Note: the PDK is modified. The flow below ran on IHP SG13G2 with a modified .lib file, in which the cells' delays, pin capacitances and power were randomly rescaled. The results are therefore not those of the original IHP SG13G2. The other PDK files (.lef, .gds, wire RC) are unchanged.

<file path="src/rtl/uart_tx_feeder.sv">
// Byte FIFO feeding a UART transmitter through a start/busy handshake.
// Optional sticky overflow flag is built when UART_FEEDER_OVF_EN is defined.
module uart_tx_feeder #(
    parameter int unsigned DEPTH     = 16,
    parameter int unsigned ADDR_W    = 4,
    parameter int unsigned BUSY_WAIT = 4
) (
    input  logic              clk,
    input  logic              rst_n,
    input  logic              wr_en,
    input  logic [7:0]        wr_data,
    output logic              full,
    output logic              empty,
    output logic [ADDR_W:0]   count,
    output logic              tx_start,
    output logic [7:0]        tx_data,
    input  logic              tx_busy,
    output logic              ovf,
    input  logic              ovf_clr
);

    localparam int unsigned CNT_W = ADDR_W + 1;
    localparam int unsigned TMR_W = (BUSY_WAIT > 1) ? $clog2(BUSY_WAIT) : 1;
    localparam logic [CNT_W-1:0] DEPTH_CNT = CNT_W'(DEPTH);
    localparam logic [TMR_W-1:0] TMR_LAST  = TMR_W'(BUSY_WAIT - 1);

    typedef enum logic [1:0] {
        S_IDLE      = 2'd0,
        S_WAIT_BUSY = 2'd1,
        S_WAIT_DONE = 2'd2
    } state_t;

    state_t             state;
    logic [TMR_W-1:0]   timer;
    logic [ADDR_W-1:0]  wr_ptr;
    logic [ADDR_W-1:0]  rd_ptr;
    logic [7:0]         mem [DEPTH];
    logic [CNT_W-1:0]   count_nxt;
    logic               wr_acc;
    logic               pop;

    // A write while full is dropped even if a pop happens in the same cycle.
    assign wr_acc = wr_en && !full;
    assign pop    = (state == S_IDLE) && !empty && !tx_busy;

    always_comb begin
        count_nxt = count;
        if (wr_acc && !pop) begin
            count_nxt = count + CNT_W'(1);
        end else if (!wr_acc && pop) begin
            count_nxt = count - CNT_W'(1);
        end
    end

    // Storage array has no reset; contents are only read behind a valid count.
    always_ff @(posedge clk) begin
        if (wr_acc) begin
            mem[wr_ptr] <= wr_data;
        end
    end

    always_ff @(posedge clk or negedge rst_n) begin
        if (!rst_n) begin
            wr_ptr <= '0;
            count  <= '0;
            full   <= 1'b0;
            empty  <= 1'b1;
        end else begin
            if (wr_acc) begin
                wr_ptr <= wr_ptr + ADDR_W'(1);
            end
            count <= count_nxt;
            full  <= (count_nxt == DEPTH_CNT);
            empty <= (count_nxt == '0);
        end
    end

    // Drain FSM: one start pulse per byte, then wait for busy to rise and fall.
    always_ff @(posedge clk or negedge rst_n) begin
        if (!rst_n) begin
            state    <= S_IDLE;
            timer    <= '0;
            rd_ptr   <= '0;
            tx_start <= 1'b0;
            tx_data  <= 8'h00;
        end else begin
            tx_start <= 1'b0;
            case (state)
                S_IDLE: begin
                    if (pop) begin
                        tx_data  <= mem[rd_ptr];
                        rd_ptr   <= rd_ptr + ADDR_W'(1);
                        tx_start <= 1'b1;
                        timer    <= '0;
                        state    <= S_WAIT_BUSY;
                    end
                end
                S_WAIT_BUSY: begin
                    // A transmitter that never raises busy still counts the byte as sent.
                    if (tx_busy) begin
                        state <= S_WAIT_DONE;
                    end else if (timer == TMR_LAST) begin
                        state <= S_IDLE;
                    end else begin
                        timer <= timer + TMR_W'(1);
                    end
                end
                S_WAIT_DONE: begin
                    if (!tx_busy) begin
                        state <= S_IDLE;
                    end
                end
                default: begin
                    state <= S_IDLE;
                end
            endcase
        end
    end

`ifdef UART_FEEDER_OVF_EN
    // Sticky overflow; a simultaneous set and clear leaves it set.
    always_ff @(posedge clk or negedge rst_n) begin
        if (!rst_n) begin
            ovf <= 1'b0;
        end else if (wr_en && full) begin
            ovf <= 1'b1;
        end else if (ovf_clr) begin
            ovf <= 1'b0;
        end
    end
`else
    logic unused_ovf_clr;
    assign unused_ovf_clr = ovf_clr;
    assign ovf            = 1'b0;
`endif

endmodule

</file>
<file path="config.mk">
export PLATFORM = ihp-sg13g2
export DESIGN_NAME = uart_tx_feeder
export DESIGN_NICKNAME = d
export VERILOG_FILES = /design/src/rtl/uart_tx_feeder.sv
export SDC_FILE = /design/constraint.sdc
export NUM_CORES = 1
export LEC_CHECK = 0
export BUFFER_PORTS_ARGS = -buffer_cell sg13g2_buf_2
export CAP_MARGIN = 20
export CORE_MARGIN = 20
export CORE_UTILIZATION = 40
export CTS_BUF_LIST = sg13g2_buf_4 sg13g2_buf_8
export CTS_CLUSTER_SIZE = 7
export DETAILED_ROUTE_END_ITERATION = 10
export GPL_ROUTABILITY_DRIVEN = 0
export LIB_FILES = /design/modified/sg13g2_stdcell_typ_1p20V_25C.lib
export PLACE_DENSITY_LB_ADDON = 0.12
export SYNTH_ARGS = -nofsm -noshare
export SYNTH_HDL_FRONTEND = slang
export SYNTH_SLANG_ARGS = --single-unit
</file>
<file path="constraint.sdc">
create_clock -name clk -period 1.7 [get_ports clk]
set_input_delay 0.255 -clock clk [delete_from_list [all_inputs] [get_ports clk]]
set_output_delay 0.255 -clock clk [all_outputs]
set_load 0.05 [all_outputs]
</file>
<file path="ihp-sg13g2_excerpts/config.mk">
# Excerpt of ihp-sg13g2/config.mk
# A value set with ?= is a default, which the design's own settings replace.
export DONT_USE_CELLS += \
sg13g2_lgcp_1 \
sg13g2_sighold \
sg13g2_slgcp_1 \
sg13g2_dfrbp_2
export MIN_ROUTING_LAYER    ?= Metal2
export MAX_ROUTING_LAYER    ?= Metal5
</file>
<file path="ihp-sg13g2_excerpts/tech.lef">
# Excerpt of ihp-sg13g2/lef/sg13g2_tech.lef
LAYER Metal1
  TYPE ROUTING ;
  DIRECTION HORIZONTAL ;
  PITCH 0.42 ;
  WIDTH 0.16 ;
END Metal1
LAYER Metal2
  TYPE ROUTING ;
  DIRECTION VERTICAL ;
  PITCH 0.48 ;
  WIDTH 0.20 ;
END Metal2
LAYER Metal3
  TYPE ROUTING ;
  DIRECTION HORIZONTAL ;
  PITCH 0.42 ;
  WIDTH 0.20 ;
END Metal3
LAYER Metal4
  TYPE ROUTING ;
  DIRECTION VERTICAL ;
  PITCH 0.48 ;
  WIDTH 0.20 ;
END Metal4
LAYER Metal5
  TYPE ROUTING ;
  DIRECTION HORIZONTAL ;
  PITCH 0.42 ;
  WIDTH 0.20 ;
END Metal5
# Excerpt of ihp-sg13g2/lef/sg13g2_stdcell.lef
SITE CoreSite
  CLASS CORE ;
  SIZE 0.48 BY 3.78 ;
END CoreSite
</file>
<file path="ihp-sg13g2_excerpts/setRC.tcl">
# Excerpt of ihp-sg13g2/setRC.tcl
# kohm/um and pF/um, for estimates until the routed wires are extracted.
set_layer_rc -layer Metal2 -resistance 2.53519E-03 -capacitance 1.69121E-04
set_layer_rc -layer Metal3 -resistance 1.54329E-03 -capacitance 1.82832E-04
set_layer_rc -layer Metal4 -resistance 6.31424E-04 -capacitance 1.66454E-04
set_layer_rc -layer Metal5 -resistance 6.84051E-04 -capacitance 8.57431E-05
set_wire_rc -signal -resistance 2.07259E-03 -capacitance 1.73072E-04
set_wire_rc -clock -resistance 2.48603E-03 -capacitance 1.44812E-04
</file>
<file path="ihp-sg13g2_excerpts/modified/cells.lib">
/* Modified .lib (not the original IHP SG13G2 values) */
/* An excerpt, not the whole library; the values are the modified ones that the flow read. It holds,
   for a selection of cell families, the type with the most total area after synthesis of the first
   run. Some cells of the worst setup path after layout of the first run are included. Some of that
   path's arcs have their delay table, with only the index points near the path's slews and loads.
   Of an arc's conditions, only those that set its delay on the path are kept. Further tables are
   examples, with their first few index points only. Everything else is left out. */
/* /design/modified/sg13g2_stdcell_typ_1p20V_25C.lib (modified) */
library (sg13g2_stdcell_typ_1p20V_25C) {
  delay_model : table_lookup;
  capacitive_load_unit (1,pf);
  leakage_power_unit : "1pW";
  time_unit : "1ns";
  voltage_unit : "1V";
  nom_voltage : 1.2;
  power_lut_template (POWER_7x7ds1) {
    variable_1 : input_transition_time;
    variable_2 : total_output_net_capacitance;
  }
  lu_table_template (TIMING_DELAY_7x7ds1) {
    variable_1 : input_net_transition;
    variable_2 : total_output_net_capacitance;
  }
  power_lut_template (passive_POWER_7x1ds1) {
    variable_1 : input_transition_time;
  }
  cell (sg13g2_a21oi_1) {
    area : 9.072;
    cell_leakage_power : 64.1071;
    pin (Y) {
      direction : "output";
      function : "!((A1*A2)+B1)";
      timing () {
        related_pin : "A2";
        timing_sense : negative_unate;
        timing_type : combinational;
        cell_fall (TIMING_DELAY_7x7ds1) {
          index_1 ("0.0186, 0.0966, 0.174");
          index_2 ("0.001, 0.0234");
          values ( \
            "0.0310457, 0.0981525", \
            "0.0514929, 0.124664", \
            "0.0649337, 0.147625" \
          );
        }
      }
    }
    pin (A1) {
      direction : "input";
      capacitance : 0.00437018;
      rise_capacitance : 0.00432958;
      fall_capacitance : 0.00441078;
    }
    pin (A2) {
      direction : "input";
      capacitance : 0.00442176;
      rise_capacitance : 0.00448894;
      fall_capacitance : 0.00435458;
    }
    pin (B1) {
      direction : "input";
      capacitance : 0.00417352;
      rise_capacitance : 0.00427576;
      fall_capacitance : 0.0040713;
    }
  }
  cell (sg13g2_a22oi_1) {
    area : 10.8486;
    pin (Y) {
      direction : "output";
      function : "!((A1*A2)+(B1*B2))";
      timing () {
        related_pin : "A2";
        timing_sense : negative_unate;
        timing_type : combinational;
        when : "(A1 * B1)";
        cell_rise (TIMING_DELAY_7x7ds1) {
          index_1 ("0.0186, 0.0966");
          index_2 ("0.001, 0.0234");
          values ( \
            "0.0435879, 0.136441", \
            "0.0649204, 0.160425" \
          );
        }
      }
    }
    pin (A1) {
      direction : "input";
      capacitance : 0.00450023;
      rise_capacitance : 0.00446683;
      fall_capacitance : 0.00453364;
    }
    pin (A2) {
      direction : "input";
      capacitance : 0.00448875;
      rise_capacitance : 0.00456324;
      fall_capacitance : 0.00441428;
    }
    pin (B1) {
      direction : "input";
      capacitance : 0.00440491;
      rise_capacitance : 0.00460382;
      fall_capacitance : 0.00420601;
    }
    pin (B2) {
      direction : "input";
      capacitance : 0.00437232;
      rise_capacitance : 0.00446425;
      fall_capacitance : 0.0042804;
    }
  }
  cell (sg13g2_and3_1) {
    area : 12.7008;
    cell_leakage_power : 70.3978;
    pin (X) {
      direction : "output";
      function : "(A*B*C)";
      timing () {
        related_pin : "A";
        timing_sense : positive_unate;
        timing_type : combinational;
        cell_rise (TIMING_DELAY_7x7ds1) {
          index_1 ("0.0186, 0.0966");
          index_2 ("0.001, 0.0234, 0.039");
          values ( \
            "0.0791124, 0.145647, 0.184334", \
            "0.107096, 0.17408, 0.213021" \
          );
        }
      }
    }
    pin (A) {
      direction : "input";
      capacitance : 0.00306822;
      rise_capacitance : 0.00305961;
      fall_capacitance : 0.00307682;
    }
    pin (B) {
      direction : "input";
      capacitance : 0.00304244;
      rise_capacitance : 0.0030934;
      fall_capacitance : 0.00299147;
    }
    pin (C) {
      direction : "input";
      capacitance : 0.0030522;
      rise_capacitance : 0.0031177;
      fall_capacitance : 0.0029867;
    }
  }
  cell (sg13g2_buf_2) {
    area : 9.072;
    pin (X) {
      direction : "output";
      function : "A";
      timing () {
        related_pin : "A";
        timing_sense : positive_unate;
        timing_type : combinational;
        cell_rise (TIMING_DELAY_7x7ds1) {
          index_1 ("0.174, 0.3294");
          index_2 ("0.0468, 0.078, 0.1296");
          values ( \
            "0.209472, 0.257634, 0.336823", \
            "0.252689, 0.300067, 0.378795" \
          );
        }
      }
    }
    pin (A) {
      direction : "input";
      capacitance : 0.00330027;
      rise_capacitance : 0.00335538;
      fall_capacitance : 0.00324516;
    }
  }
  cell (sg13g2_buf_8) {
    area : 23.5872;
    cell_leakage_power : 477.956;
    pin (X) {
      direction : "output";
      function : "A";
      internal_power () {
        related_pin : "A";
        rise_power (POWER_7x7ds1) {
          index_1 ("0.0186, 0.0966, 0.174");
          index_2 ("0.001, 0.1872");
          values ( \
            "0.0354298, 0.0394818", \
            "0.0347318, 0.0375357", \
            "0.035168, 0.0369489" \
          );
        }
      }
    }
    pin (A) {
      direction : "input";
      capacitance : 0.0107929;
      rise_capacitance : 0.0109732;
      fall_capacitance : 0.0106126;
    }
  }
  cell (sg13g2_dfrbpq_1) {
    area : 48.9888;
    cell_leakage_power : 224.627;
    pin (Q) {
      direction : "output";
      function : "IQ";
      timing () {
        related_pin : "CLK";
        timing_sense : non_unate;
        timing_type : rising_edge;
        cell_rise (TIMING_DELAY_7x7ds1) {
          index_1 ("0.0186, 0.0966");
          index_2 ("0.039, 0.0648, 0.108");
          values ( \
            "0.225141, 0.286231, 0.387841", \
            "0.257664, 0.318449, 0.420127" \
          );
        }
      }
    }
    pin (CLK) {
      direction : "input";
      capacitance : 0.00368367;
      rise_capacitance : 0.00394924;
      fall_capacitance : 0.00337385;
      internal_power () {
        rise_power (passive_POWER_7x1ds1) {
          index_1 ("0.0186, 0.0966");
          values ( \
            "0.00961072, 0.00927463" \
          );
        }
      }
    }
    pin (D) {
      direction : "input";
      capacitance : 0.00188809;
      rise_capacitance : 0.00187467;
      fall_capacitance : 0.00190153;
    }
    pin (RESET_B) {
      direction : "input";
      capacitance : 0.00676526;
      rise_capacitance : 0.00677846;
      fall_capacitance : 0.00675425;
    }
    ff (IQ,IQN) {
      clear : "RESET_B'";
      clocked_on : "CLK";
      next_state : "D";
    }
  }
  cell (sg13g2_inv_1) {
    area : 5.4432;
    cell_leakage_power : 27.0914;
    pin (Y) {
      direction : "output";
      function : "!(A)";
      timing () {
        related_pin : "A";
        timing_sense : negative_unate;
        timing_type : combinational;
        cell_rise (TIMING_DELAY_7x7ds1) {
          index_1 ("0.0186, 0.0966, 0.174");
          index_2 ("0.001, 0.0234, 0.039");
          values ( \
            "0.0141896, 0.0585789, 0.0884145", \
            "0.027485, 0.0878915, 0.118916", \
            "0.0341269, 0.111111, 0.145754" \
          );
        }
      }
    }
    pin (A) {
      direction : "input";
      capacitance : 0.00444455;
      rise_capacitance : 0.00452476;
      fall_capacitance : 0.00436435;
    }
  }
  cell (sg13g2_mux2_1) {
    area : 18.144;
    cell_leakage_power : 194.608;
    pin (X) {
      direction : "output";
      function : "(!S*A0)+(S*A1)";
      timing () {
        related_pin : "A1";
        timing_sense : positive_unate;
        timing_type : combinational;
        cell_fall (TIMING_DELAY_7x7ds1) {
          index_1 ("0.0186, 0.0966");
          index_2 ("0.001, 0.0234");
          values ( \
            "0.0931138, 0.164897", \
            "0.123528, 0.19626" \
          );
        }
      }
      internal_power () {
        related_pin : "S";
        rise_power (POWER_7x7ds1) {
          index_1 ("0.0186, 0.0966");
          index_2 ("0.001, 0.0234, 0.039");
          values ( \
            "0.00980291, 0.010214, 0.0102437", \
            "0.00970426, 0.0100945, 0.0101575" \
          );
        }
      }
    }
    pin (A0) {
      direction : "input";
      capacitance : 0.00400399;
      rise_capacitance : 0.00406513;
      fall_capacitance : 0.00394284;
    }
    pin (A1) {
      direction : "input";
      capacitance : 0.00415384;
      rise_capacitance : 0.00421474;
      fall_capacitance : 0.00409294;
    }
    pin (S) {
      direction : "input";
      capacitance : 0.00727245;
      rise_capacitance : 0.00733909;
      fall_capacitance : 0.0072058;
    }
  }
  cell (sg13g2_nand2_1) {
    area : 7.2576;
    cell_leakage_power : 57.6844;
    pin (Y) {
      direction : "output";
      function : "!(A*B)";
      timing () {
        related_pin : "A";
        timing_sense : negative_unate;
        timing_type : combinational;
        cell_rise (TIMING_DELAY_7x7ds1) {
          index_1 ("0.0186, 0.0966, 0.174");
          index_2 ("0.001, 0.0234");
          values ( \
            "0.0165841, 0.063408", \
            "0.0319051, 0.0945445", \
            "0.0395509, 0.119215" \
          );
        }
      }
    }
    pin (A) {
      direction : "input";
      capacitance : 0.00383829;
      rise_capacitance : 0.00389376;
      fall_capacitance : 0.00378281;
    }
    pin (B) {
      direction : "input";
      capacitance : 0.0039609;
      rise_capacitance : 0.00411772;
      fall_capacitance : 0.00380407;
    }
  }
  cell (sg13g2_nor2_2) {
    area : 10.8864;
    cell_leakage_power : 82.9305;
    pin (Y) {
      direction : "output";
      function : "!(A+B)";
      timing () {
        related_pin : "A";
        timing_sense : negative_unate;
        timing_type : combinational;
        cell_rise (TIMING_DELAY_7x7ds1) {
          index_1 ("0.0186, 0.0966, 0.174");
          index_2 ("0.001, 0.0234, 0.039");
          values ( \
            "0.0334854, 0.0902726, 0.128826", \
            "0.0533189, 0.116363, 0.155593", \
            "0.0634018, 0.136621, 0.178139" \
          );
        }
      }
    }
    pin (A) {
      direction : "input";
      capacitance : 0.00725415;
      rise_capacitance : 0.007197;
      fall_capacitance : 0.0073113;
    }
    pin (B) {
      direction : "input";
      capacitance : 0.0070054;
      rise_capacitance : 0.0071889;
      fall_capacitance : 0.00682189;
    }
  }
  cell (sg13g2_o21ai_1) {
    area : 9.072;
    cell_leakage_power : 56.988;
    pin (Y) {
      direction : "output";
      function : "!((A1+A2)*B1)";
      timing () {
        related_pin : "A1";
        timing_sense : negative_unate;
        timing_type : combinational;
        cell_rise (TIMING_DELAY_7x7ds1) {
          index_1 ("0.0186, 0.0966");
          index_2 ("0.001, 0.0234, 0.039");
          values ( \
            "0.0588205, 0.196792, 0.291266", \
            "0.0839065, 0.225308, 0.320031" \
          );
        }
      }
    }
    pin (A1) {
      direction : "input";
      capacitance : 0.00492246;
      rise_capacitance : 0.0050577;
      fall_capacitance : 0.00478722;
    }
    pin (A2) {
      direction : "input";
      capacitance : 0.00487728;
      rise_capacitance : 0.00515021;
      fall_capacitance : 0.00460434;
    }
    pin (B1) {
      direction : "input";
      capacitance : 0.00468606;
      rise_capacitance : 0.00481745;
      fall_capacitance : 0.00455467;
    }
  }
  cell (sg13g2_or2_2) {
    area : 10.8864;
    cell_leakage_power : 85.7407;
    pin (X) {
      direction : "output";
      function : "(A+B)";
      timing () {
        related_pin : "A";
        timing_sense : positive_unate;
        timing_type : combinational;
        cell_rise (TIMING_DELAY_7x7ds1) {
          index_1 ("0.0186, 0.0966");
          index_2 ("0.001, 0.0468, 0.078");
          values ( \
            "0.0505988, 0.105022, 0.138199", \
            "0.0821727, 0.13718, 0.170344" \
          );
        }
      }
    }
    pin (A) {
      direction : "input";
      capacitance : 0.00311923;
      rise_capacitance : 0.00310435;
      fall_capacitance : 0.00313413;
    }
    pin (B) {
      direction : "input";
      capacitance : 0.00290021;
      rise_capacitance : 0.00296676;
      fall_capacitance : 0.00283365;
    }
  }
  cell (sg13g2_tiehi) {
    area : 7.2576;
    cell_leakage_power : 29.033;
    pin (L_HI) {
      direction : "output";
      function : "1";
    }
  }
  cell (sg13g2_xnor2_1) {
    area : 14.5152;
    cell_leakage_power : 109.07;
    pin (Y) {
      direction : "output";
      function : "!(A^B)";
      timing () {
        related_pin : "A";
        timing_sense : non_unate;
        timing_type : combinational;
        cell_rise (TIMING_DELAY_7x7ds1) {
          index_1 ("0.0186, 0.0966");
          index_2 ("0.001, 0.0234");
          values ( \
            "0.042429, 0.145404", \
            "0.0639115, 0.170495" \
          );
        }
      }
    }
    pin (A) {
      direction : "input";
      capacitance : 0.00680237;
      rise_capacitance : 0.00684253;
      fall_capacitance : 0.00676221;
    }
    pin (B) {
      direction : "input";
      capacitance : 0.00615686;
      rise_capacitance : 0.00618263;
      fall_capacitance : 0.00613108;
    }
  }
}
</file>
The following results are with the modified .lib, not the original.
# Yosys cells after proc, flatten, opt, wreduce, memory -nomap -nowiden
# Memories as Yosys holds them, arrays and structs flattened. A register that Yosys moved wholly into a read port is not among the register bits.
# Cells that the tools add are included.
# W data, S select, Z words.
# totals
register_bits	20
ram_bits	128
in_bits	13
out_inout_bits	17
mem_count	1
# mem_list
name	depth	width	read_ports	rd_clocked_by_memory_dff	wr	line	source
mem	16	8	1	1	1	37	logic [7:0] mem [DEPTH];
# classes
add_sub_neg	5
eq_ne	9
muxes	15
reduce_logical	17
# op_table
op	n
$mux W2	7
$mux W5	2
$add A4 B1 Y4 const B	2
$ne A2 B2 Y1 const B	4
$logic_not A1 Y1	6
$pmux W2 S3	1
$add A5 B1 Y5 const B	1
$eq A5 B5 Y1 const B	1
$logic_and A1 B1 Y1	5
$logic_not A5 Y1	1
$sub A5 B1 Y5 const B	1
$eq A2 B2 Y1 const B	2
$mux W1	4
$pmux W2 S2	1
$reduce_and A4 Y1	1
$ne A3 B3 Y1 const B	1
$reduce_and A3 Y1	1
$add A2 B1 Y2 const B	1
$eq A2 B1 Y1 const B	1
$logic_not A2 Y1	1
$reduce_and A2 Y1	1
$reduce_bool A2 Y1	1

# Depth between registers and ports, before layout
# Gate-level depths: netlist of the first run.
# logic_depth
word_depth	7
depth_mapped	7
ltp_nobuf	6

# Worst setup path after synthesis of the first run
# OpenSTA, ideal clock, no wires.
# synth_path
kind	input-to-reg
from	in wr_en
to	mem mem[5][2]
setup_ps	105
arrival_ps	893
required_time_ps	1595
slack_ps	702
cell_stages	6
path_buffers	1
cell_sequence	nor2b_2 -> nand2_1 -> or2_2 -> nor2_2 -> buf_8 -> mux2_1
# synth_via
elab_chain_cells	3
# synth_rtl
element	line	source
from (decl)	10	input logic wr_en,
$logic_and A1 B1 Y1	43	assign wr_acc = wr_en && !full;
$mux W1	57	if (wr_acc) begin
$mux W1 (implied by the code)	58	mem[wr_ptr] <= wr_data;
to (decl)	37	
# Every way passes these cells.

# The excerpt's cells in the synthesized netlist of the first run
# synth_cell_usage
lib_cell	n	area_um2
dfrbpq_1	156	7642.3
mux2_1	136	2467.6
buf_8	18	424.6
xnor2_1	11	159.7
a21oi_1	12	108.9
nor2_2	9	98.0
o21ai_1	10	90.7
nand2_1	12	87.1
a22oi_1	7	75.9
and3_1	3	38.1
buf_2	3	27.2
or2_2	2	21.8
inv_1	3	16.3
tiehi	1	7.3
types not in the excerpt (23)	123	2222.6
all cells	506	13488.0

# Worst setup path after layout of the first run, arc by arc
# Loads are pin plus wire capacitance. Wire resistance can move a delay away from a plain table lookup.
# layout_launch
kind	reg-to-reg
launch_clk_at_ns	0.3659
# layout_path_arcs
lib_cell	arc	edge_in_out	input_wire_delay_ns	input_slew_ns	load_pF	cell_delay_ns	t_out_ns
dfrbpq_1	CLK->Q	rise->rise	0.0000	0.0290	0.0605	0.2796	0.6455
buf_2	A->X	rise->rise	0.0014	0.2117	0.0917	0.2868	0.9338
mux4_1	S0->X	rise->fall	0.0035	0.2115	0.0078	0.2812	1.2185
mux2_1	A1->X	fall->fall	0.0001	0.0514	0.0216	0.1718	1.3904
a22oi_1	A2->Y	fall->rise	0.0007	0.0884	0.0067	0.0870	1.4782
a21oi_1	A2->Y	rise->fall	0.0001	0.0682	0.0040	0.0537	1.5319
# layout_path_end
arrival_ns	1.5320
required_time_ns	1.9656
slack_ns	0.4337

The following results are with the modified .lib, not the original.
==> results of run 1 <==
==> through the flow <==
stage                     hold WS, ps  util (%)  total power [W]
after detailed placement        233.0     43.87          0.01189
after floorplan                 222.8         -          0.01114
final                           66.57     47.49          0.01519
after global placement          234.3     43.87          0.01179
after global routing            25.96     47.49          0.01586
after CTS                       42.39     47.49          0.01530
==> registers in the layout, summed over array words and instances, names as in the netlist <==
register	cells
count	5
empty	1
full	1
mem	128
rd_ptr	4
state	2
timer	2
tx_data	8
tx_start	1
wr_ptr	4
==> synthesized netlist by cell type (all sizes together) <==
library cell    n  area (um^2)
nor2           20        177.8
xor2            1        14.52
nor2b           9        88.91
tiehi           1        7.258
a22oi           7        75.94
nand3b          1        12.70
nand3           6        54.43
xnor2          11        159.7
nand2b          8        78.02
nor3            4        43.55
nor4            4        43.55
nand2          12        87.09
mux4           30         1143
a21o            2        25.40
and2            2        18.14
o21ai          10        90.72
a221oi          1        14.52
dfrbpq        156         7642
inv             4        23.59
mux2          143         2607
or2             4        39.92
and3            3        38.10
tielo           1        7.258
nand4           2        21.77
buf            52        863.7
a21oi          12        108.9
==> logic make-up after synthesis <==
kind of cell,count (synthesis),share of synthesized area (%)
xor+xnor,12,1.291
other cells,2,0.1076
buf+inv,56,6.578
mux,173,27.81
flops,156,56.66
compound gates,32,2.339
simple gates,75,5.219
==> layer usage <==
metal / vias to the layer above / GRT usage (%) / share of wire [%]
Metal1: 2260 / - / -
Metal2: 1966 / 15.13 / 53
Metal3: 36 / 10.34 / 46
Metal4: 0 / 0 / 1.5
Metal5: - / 0 / 0
==> worst reg2reg max path: stages (launching register included) <==
cell and delay (ps):
dfrbpq_1 280, buf_2 290, mux4_1 280, mux2_1 170
a22oi_1 90, a21oi_1 50
==> cell type report <==
class	count	area (um^2)	share of cell area (%)
clock buffer	49	1156	7.471
clock inverter	4	21.77	0.1407
inverter	4	23.59	0.1525
multi-input combinational	292	4944	31.96
sequential	156	7642	49.40
tie	129	936.2	6.052
timing repair buffer	84	745.7	4.821
==> power groups by stage <==
stage / logic (W) / registers, W / clock network, W
floorplan: 0.00386 / 0.00728 / 0
global placement: 0.00444 / 0.00735 / 0
detailed placement: 0.00449 / 0.00740 / 0
CTS: 0.00451 / 0.00737 / 0.00342
global route: 0.00478 / 0.00750 / 0.00358
finish: 0.00446 / 0.00734 / 0.00338
==> how the worst max path moves through the flow <==
stage	from	end	cells past startpoint
2_1_floorplan	wr_en	mem[5][2]	6
3_3_place_gp	wr_en	mem[15][5]	6
3_5_place_dp	wr_en	mem[15][3]	6
4_1_cts	rd_ptr[0]	tx_data[0]	6
5_1_grt	rd_ptr[0]	tx_data[0]	6
6_report	rd_ptr[1]	tx_data[1]	5
==> impl_metrics.csv, run 1 <==
group,metric,value,unit
routing,antenna_left,0,
clock_tree,cts_made_buffers,49,
die,initial_utilization,41.41,%
routing,drc,0,
timing,drv_slew,0,
layout,most-common-layout-cells,"156 x dfrbpq_1, 136 x mux2_1, 128 x tiehi, 51 x buf_8, 41 x buf_2",
power_and_ir_drop,power.density,981.9,nW/um^2
timing,rsz0062_at_grt,"false",
yosys,syn_avg_cell_area,26.66,um^2
timing,period_needed,1266,ps
critical_path,reg2reg_to,"tx_data[1]",
global_routing,grt_use_total,6.242,%
layout,syn_to_final_growth,14.69,%
critical_path,required,1970,ps
clock_tree,postCtsSetupBuffers,0,
global_routing,antenna_found_initial,0,
layout,nNetsFinal,729,
clock_tree,cts_tree,"built",
clock_tree,cts_sinks,156,
routing,wl_metal4,343,um
timing,hold_viol,0,
timing,drv_fanout,1,
routing,drtIter0Drc,144,
power_and_ir_drop,power.internal,0.01097,W
placement,dp_slack,289.2,ps
critical_path,slowest_stage,"buf_2",
yosys,synth_area,13490,um^2
critical_path,endpoint_kind,"flip-flop",
layout,drive_gt1_share,16.57,%
global_routing,grt_pass1_wl,34.73,mm
die,nWellTaps,0,
timing,post-route-period-util,74.49,%
layout,fillers,1824,
timing,max_freq,789.7,MHz
die,core-area,32580,um^2
clock_tree,cts.clk_slew.worst_paths,30,ps
timing,worst_pin_slew,403.5,ps
power_and_ir_drop,p_comb_share,29.4,%
routing,dr.pass1.iters,4,
placement,io_buffers,27,
timing,skew,5.226,ps
timing,setup_viol,0,
clock_tree,cts_htree_levels,5,
critical_path,worstPathArrival,1530,ps
layout,num_antenna_cells,0,
power_and_ir_drop,switchingPower,0.004218,W
critical_path,crit_path_start_kind,"flip-flop",
timing,fin_ws,433.7,ps
placement,dp_hpwl,16.49,mm
yosys,ys_ff_latch,156,
global_routing,grt_pass1_vias,4754,
layout,finalNonFillerCells,718,
critical_path,r2r-start,"rd_ptr[1]",
routing,wl_per_cell,32.17,um
critical_path,criticalPathCategory,"reg2reg",
power_and_ir_drop,p_seq_share,48.3,%
critical_path,cp_top_family,"multiplexers",
critical_path,cpPeakStageDelay,290,ps
power_and_ir_drop,clockPowerShare,22.3,%
die,fp.dieH,223.6,um
routing,drt_wl_total,23.10,mm
routing,dr_wl_metal3,10.60,mm
layout,final_common_cell,"dfrbpq_1",
placement,dp.cells,665,
worst_hold_path,min_from,"tx_busy",
yosys,yosysSeqAreaShare,56.66,%
power_and_ir_drop,power.leakage,601.9,nW
worst_hold_path,hold_depth,2,
clock_tree,clock_tree.buffer_depth,3,
routing,wl_metal2,12.15,mm
critical_path,rr_worst_depth,5,
die,rows,47,
layout,fin_area,15470,um^2
worst_hold_path,holdPathEnd,"state[1]",
routing,drt-vias-per-instance,5.936,
die,io_pins,30,
power_and_ir_drop,peakVddDrop,12.16,mV
timing,slew_headroom,83.91,%
clock_tree,cts_hold_buf,0,
critical_path,worstPathMaxFanout,8,
worst_hold_path,hp-class,"in2reg",
critical_path,crit_chain,"buf_2 > mux4_1 > mux2_1 > a22oi_1 > a21oi_1",
clock_tree,cts_resized,0,
yosys,yosysWarnings,1,
clock_tree,cts_root_buf,"buf_8",
outcome,status,"finished, violations left",
power_and_ir_drop,netSwitchingFraction,27.77,%
die,design.die.area,50010,um^2
critical_path,r2r_slack,430,ps
die,dieWidth,223.6,um
yosys,synthCells,506,
yosys,synth.distinct_cells,37,
outcome,violations,"max-fanout violations",
global_routing,overflow,0,
clock_tree,clkLatencyLatePin,370,ps
timing,fin_tns_setup,0,ps
critical_path,critPathBufInv,1,
global_routing,grt_max_degree,17,
run,maxCapViolations,0,
routing,via_count,4262,
placement,placed_area,14290,um^2
Note: power is estimated with default switching activity, not from simulation.
==> inputs of run 2 (changes only) <==
==> constraint.sdc (replaced) <==
create_clock -name clk -period 1.19 [get_ports clk]
set_input_delay 0.1785 -clock clk [delete_from_list [all_inputs] [get_ports clk]]
set_output_delay 0.1785 -clock clk [all_outputs]
set_load 0.05 [all_outputs]
The following results are with the modified .lib, not the original.
==> run 2 against run 1 <==
The run still ends with max-fanout violations unresolved. Worst hold slack got worse by 29 ps. Non-clock buffer count is 20 higher. Sequential share of layout area fell by 1.6 points. Total power rose by 46%. Global-route usage is 0.31 points higher. Fmax up 12%. Flip-flop and latch count is the same.
==> impl_metrics.csv, run 2 (synthesized netlist as in run 1, its figures left out) <==
group,metric,value,unit
clock_tree,clock_tree.buffer_depth,3,
clock_tree,cts_tree,"built",
critical_path,crit_chain,"buf_8 > buf_8 > mux4_1 > nand2b_1 > a22oi_1 > a21oi_1",
die,rows,47,
clock_tree,clkLatencyLatePin,370,ps
routing,wl_metal2,12.79,mm
critical_path,worstPathArrival,1400,ps
die,core-area,32580,um^2
power_and_ir_drop,power.density,1386,nW/um^2
timing,drv_fanout,1,
die,fp.dieH,223.6,um
placement,io_buffers,27,
global_routing,overflow,0,
layout,top_regs,"mem: 128 flops, tx_data: 8 flops, count: 5 flops",
die,design.die.area,50010,um^2
die,io_pins,30,
layout,final_util,49.12,%
power_and_ir_drop,peakVddDrop,22.25,mV
layout,num_antenna_cells,0,
routing,drt-vias-per-instance,5.911,
worst_hold_path,min_from,"wr_data[2]",
global_routing,grt_use_total,6.548,%
clock_tree,cts_root_buf,"buf_8",
critical_path,cpPeakStageDelay,230,ps
routing,drt_wl_total,24.09,mm
layout,regMostFlops,"mem",
worst_hold_path,hp-class,"in2reg",
layout,fillers,1763,
timing,worst_pin_slew,311.4,ps
layout,most-common-layout-cells,"156 x dfrbpq_1, 136 x mux2_1, 128 x tiehi, 71 x buf_8, 41 x buf_2",
global_routing,antenna_found_initial,0,
critical_path,slowest_stage,"dfrbpq_1",
layout,drive_gt1_share,19.78,%
global_routing,grt_max_degree,17,
run,maxCapViolations,0,
layout,multiInputGateArea,4959,um^2
critical_path,endpoint_kind,"flip-flop",
timing,post-route-period-util,94.78,%
critical_path,critPathBufInv,2,
clock_tree,cts_sinks,156,
layout,final_common_cell,"dfrbpq_1",
routing,dr_wl_metal3,10.93,mm
critical_path,worstSetupStartpoint,"rd_ptr[1]",
routing,wl_metal4,367,um
critical_path,worstPathMaxFanout,8,
timing,slew_headroom,87.58,%
power_and_ir_drop,power.leakage,599.6,nW
power_and_ir_drop,finalPower,0.02217,W
layout,largest_reg_flops,128,
critical_path,r2r-start,"rd_ptr[1]",
routing,drc,0,
placement,dp_hpwl,17.47,mm
timing,skew,5.615,ps
critical_path,required,1460,ps
clock_tree,cts_htree_levels,5,
timing,hold_viol,0,
outcome,violations,"max-fanout violations",
timing,rsz0062_at_grt,"false",
routing,via_count,4362,
critical_path,cp_top_family,"buffers and inverters",
layout,syn_to_final_growth,18.63,%
outcome,status,"finished, violations left",
layout,seqCellArea,7642,um^2
critical_path,criticalPathCategory,"reg2reg",
routing,antenna_left,0,
timing,drv_slew,0,
routing,dr.pass1.iters,4,
timing,setup_viol,0,
die,dieWidth,223.6,um
die,initial_utilization,41.41,%
routing,drtIter0Drc,148,
global_routing,grt_pass1_wl,36.76,mm
timing,max_freq,886.6,MHz
critical_path,crit_path_frequent_cell,"buf_8",
critical_path,crit_path_start_kind,"flip-flop",
die,nWellTaps,0,
layout,nNetsFinal,749,
global_routing,grt_pass1_vias,4926,
timing,period_needed,1128,ps
clock_tree,cts_made_buffers,49,
routing,wl_per_cell,32.64,um
clock_tree,cts.clk_slew.worst_paths,30,ps
## run 2: layout make-up
type	instances	area share, %
inverter	4	0.1474
tie	129	5.851
timing repair buffer	104	7.892
sequential	156	47.76
clock buffer	49	7.223
multi-input combinational	292	30.99
clock inverter	4	0.1361
## run 2: worst paths after layout
path	slack [ps]	end	cells after the start
worst max-delay path	60	tx_data[1]	6
worst min-delay path	40	mem[8][2]	2
worst max register to register	60	tx_data[1]	6
worst min register to register	240	timer[1]	2
max in group asynchronous	740	state[1]	2
min in group asynchronous	70	full	1
## run 2: what timing repair did
action	CTS	global route
resized for setup	2	2
hold buffers	1	0
setup endpoints to repair	6	3
hold endpoints to repair	1	0
setup buffers	0	0
## run 2: layer usage
metal	GRT usage (%)	up-vias	part of all wire, %
Metal5	0	-	0
Metal4	0	0	1.5
Metal3	10.61	38	45
Metal2	16.18	2003	53
Metal1	-	2321	-
## run 2: per-stage QoR
stage                     setup TNS [ps]  setup WS (ps)  hold WS (ps)  cell area (um^2)  std cells
final                                  0          62.14         37.85             16000        738
after global routing                   0          4.505         11.21             16000        738
after CTS                              0          30.65         15.84             15990        738
after detailed placement          -668.3         -116.9         236.9             14780        684
after global placement            -941.4         -163.1         233.0             14780        684
after floorplan                        0          192.7         222.8             14410        633
## run 2: power breakdown
part           switching [W]  total, W  internal (W)
combinational        0.00295   0.00688       0.00393
sequential           0.00126    0.0105       0.00920
clock                0.00193   0.00484       0.00290
total                0.00614    0.0222        0.0160
==> inputs of run 3 (changes only) <==
--- a/config.mk
+++ b/config.mk
@@ -8,7 +8,7 @@
 export BUFFER_PORTS_ARGS = -buffer_cell sg13g2_buf_2
 export CAP_MARGIN = 20
 export CORE_MARGIN = 20
-export CORE_UTILIZATION = 40
+export CORE_UTILIZATION = 60
 export CTS_BUF_LIST = sg13g2_buf_4 sg13g2_buf_8
 export CTS_CLUSTER_SIZE = 7
 export DETAILED_ROUTE_END_ITERATION = 10
The following results are with the modified .lib, not the original.
==> run 3 against run 2 <==
The run still ends with max-fanout violations unresolved. Wire length decreased by 8.0%. Flip-flop and latch count unchanged. Combinational power decreased by 2%. Total power decreased by 0.96%.
==> impl_metrics.csv, run 3 (synthesized netlist as in run 1, its figures left out) <==
group,metric,value,unit
routing,wl_per_cell,30.03,um
timing,rsz0062_at_grt,"false",
die,rows,38,
layout,top_regs,"mem: 128 flops, tx_data: 8 flops, count: 5 flops",
clock_tree,cts_root_buf,"buf_8",
die,design.die.area,36080,um^2
routing,dr.pass1.iters,4,
timing,skew,8.872,ps
layout,num_antenna_cells,0,
die,nWellTaps,0,
timing,hold_viol,0,
placement,placed_area,14690,um^2
global_routing,grt_max_degree,17,
clock_tree,cts_htree_levels,5,
global_routing,grt_pass1_vias,4823,
outcome,violations,"max-fanout violations",
layout,syn_to_final_growth,17.89,%
timing,max_freq,888.0,MHz
timing,drv_fanout,1,
layout,final_util,73.92,%
layout,nNetsFinal,749,
routing,drtIter0Drc,220,
power_and_ir_drop,finalPower,0.02196,W
timing,period_needed,1126,ps
power_and_ir_drop,peakVddDrop,14.02,mV
routing,drt-vias-per-instance,5.993,
routing,dr_wl_metal3,9.937,mm
global_routing,antenna_found_initial,0,
placement,io_buffers,27,
global_routing,grt_use_total,8.507,%
clock_tree,cts_sinks,156,
die,initial_utilization,62.70,%
routing,drc,0,
critical_path,worstPathMaxFanout,5,
routing,wl_metal2,11.79,mm
worst_hold_path,hp-class,"in2reg",
outcome,status,"finished, violations left",
layout,fillers,829,
layout,final_common_cell,"dfrbpq_1",
layout,most-common-layout-cells,"156 x dfrbpq_1, 136 x mux2_1, 128 x tiehi, 65 x buf_8, 42 x buf_2",
critical_path,required,1450,ps
layout,drive_gt1_share,18.97,%
critical_path,endpoint_kind,"flip-flop",
critical_path,criticalPathCategory,"reg2reg",
timing,setup_viol,0,
timing,slew_headroom,87.08,%
critical_path,worstPathArrival,1390,ps
routing,antenna_left,0,
power_and_ir_drop,power.leakage,263.1,nW
run,maxCapViolations,0,
critical_path,crit_path_start_kind,"flip-flop",
clock_tree,postCtsSetupBuffers,0,
clock_tree,clock_tree.buffer_depth,3,
power_and_ir_drop,power.density,1381,nW/um^2
global_routing,grt_pass1_wl,34.40,mm
timing,drv_slew,0,
die,core-area,21510,um^2
layout,fin_area,15900,um^2
timing,fin_tns_setup,0,ps
routing,drt_wl_total,22.16,mm
clock_tree,cts.clk_slew.worst_paths,30,ps
global_routing,overflow,0,
die,io_pins,30,
timing,post-route-period-util,94.63,%
clock_tree,clkLatencyLatePin,370,ps
critical_path,rr_worst_depth,4,
placement,dp_hpwl,16.07,mm
die,fp.dieH,189.9,um
die,dieWidth,189.9,um
clock_tree,cts_tree,"built",
routing,via_count,4423,
routing,top_layer,"Metal5",
layout,largest_reg_flops,128,
timing,worst_pin_slew,323.9,ps
clock_tree,cts_made_buffers,49,
layout,regMostFlops,"mem",
worst_hold_path,hold_depth,2,
routing,wl_metal4,422,um
run 3: cell types whose count changed in the layout (fill, tap and decap cells not counted):
cell	previous run	this run
buf_1	31	36
buf_8	71	65
nand2_1	11	12
buf_2	41	42
nand2_2	1	0
run 3: metal layers:
metal   global-route usage, %  up-vias
Metal1                      -     2310
Metal3                  13.63       78
Metal2                  21.24     2033
Metal4                      0        2
Metal5                      0        -
run 3: final cells by class:
cell class              instances  area [um^2]  area share [%]
flip-flops and latches        156         7642           48.06
multi-input cells             292         4955           31.16
repair buffers                104         1167           7.337
clock buffers                  49         1156           7.268
tie cells                     129        936.2           5.888
inverters                       4        23.59          0.1483
clock inverters                 4        21.77          0.1369
run 3: per-stage QoR:
stage / setup WS, ps / std cells / hold WS [ps]
final: 63.86 / 738 / 26.21
after CTS: 3.737 / 738 / 7.567
after floorplan: 192.7 / 633 / 222.8
after detailed placement: -30.80 / 684 / 236.3
after global routing: 9.084 / 738 / 0.2611
after global placement: -31.19 / 684 / 230.6
run 3: what timing repair did:
| action | 4_1_cts | 5_1_grt |
|---|---|---|
| endpoints found under the hold margin | 1 | 0 |
| endpoints found under the setup margin | 0 | 6 |
| hold buffers | 1 | 0 |
| resized for setup | 0 | 2 |
run 3: critical path, stage by stage, from the launching register on:
cell and delay (ps):
dfrbpq_1 210, nand2_1 140, nor4_1 230, buf_2 250, mux2_1 190
run 3: path summary, 6_finish.rpt:
kind	start	endpoint	slack, ps
max reg2reg	wr_ptr[2]	mem[12][2]	60
min in group asynchronous	rst_n	count[3]	80
min reg2reg	timer[1]	timer[1]	250
max in group asynchronous	rst_n	tx_data[0]	710
min	wr_data[4]	mem[1][4]	30
max	wr_ptr[2]	mem[12][2]	60
run 3: power by group:
| part | total [W] | switching, W | internal [W] |
|---|---|---|---|
| Sequential | 0.0104 | 0.00121 | 0.00920 |
| Combinational | 0.00674 | 0.00293 | 0.00380 |
| Clock | 0.00481 | 0.00191 | 0.00290 |
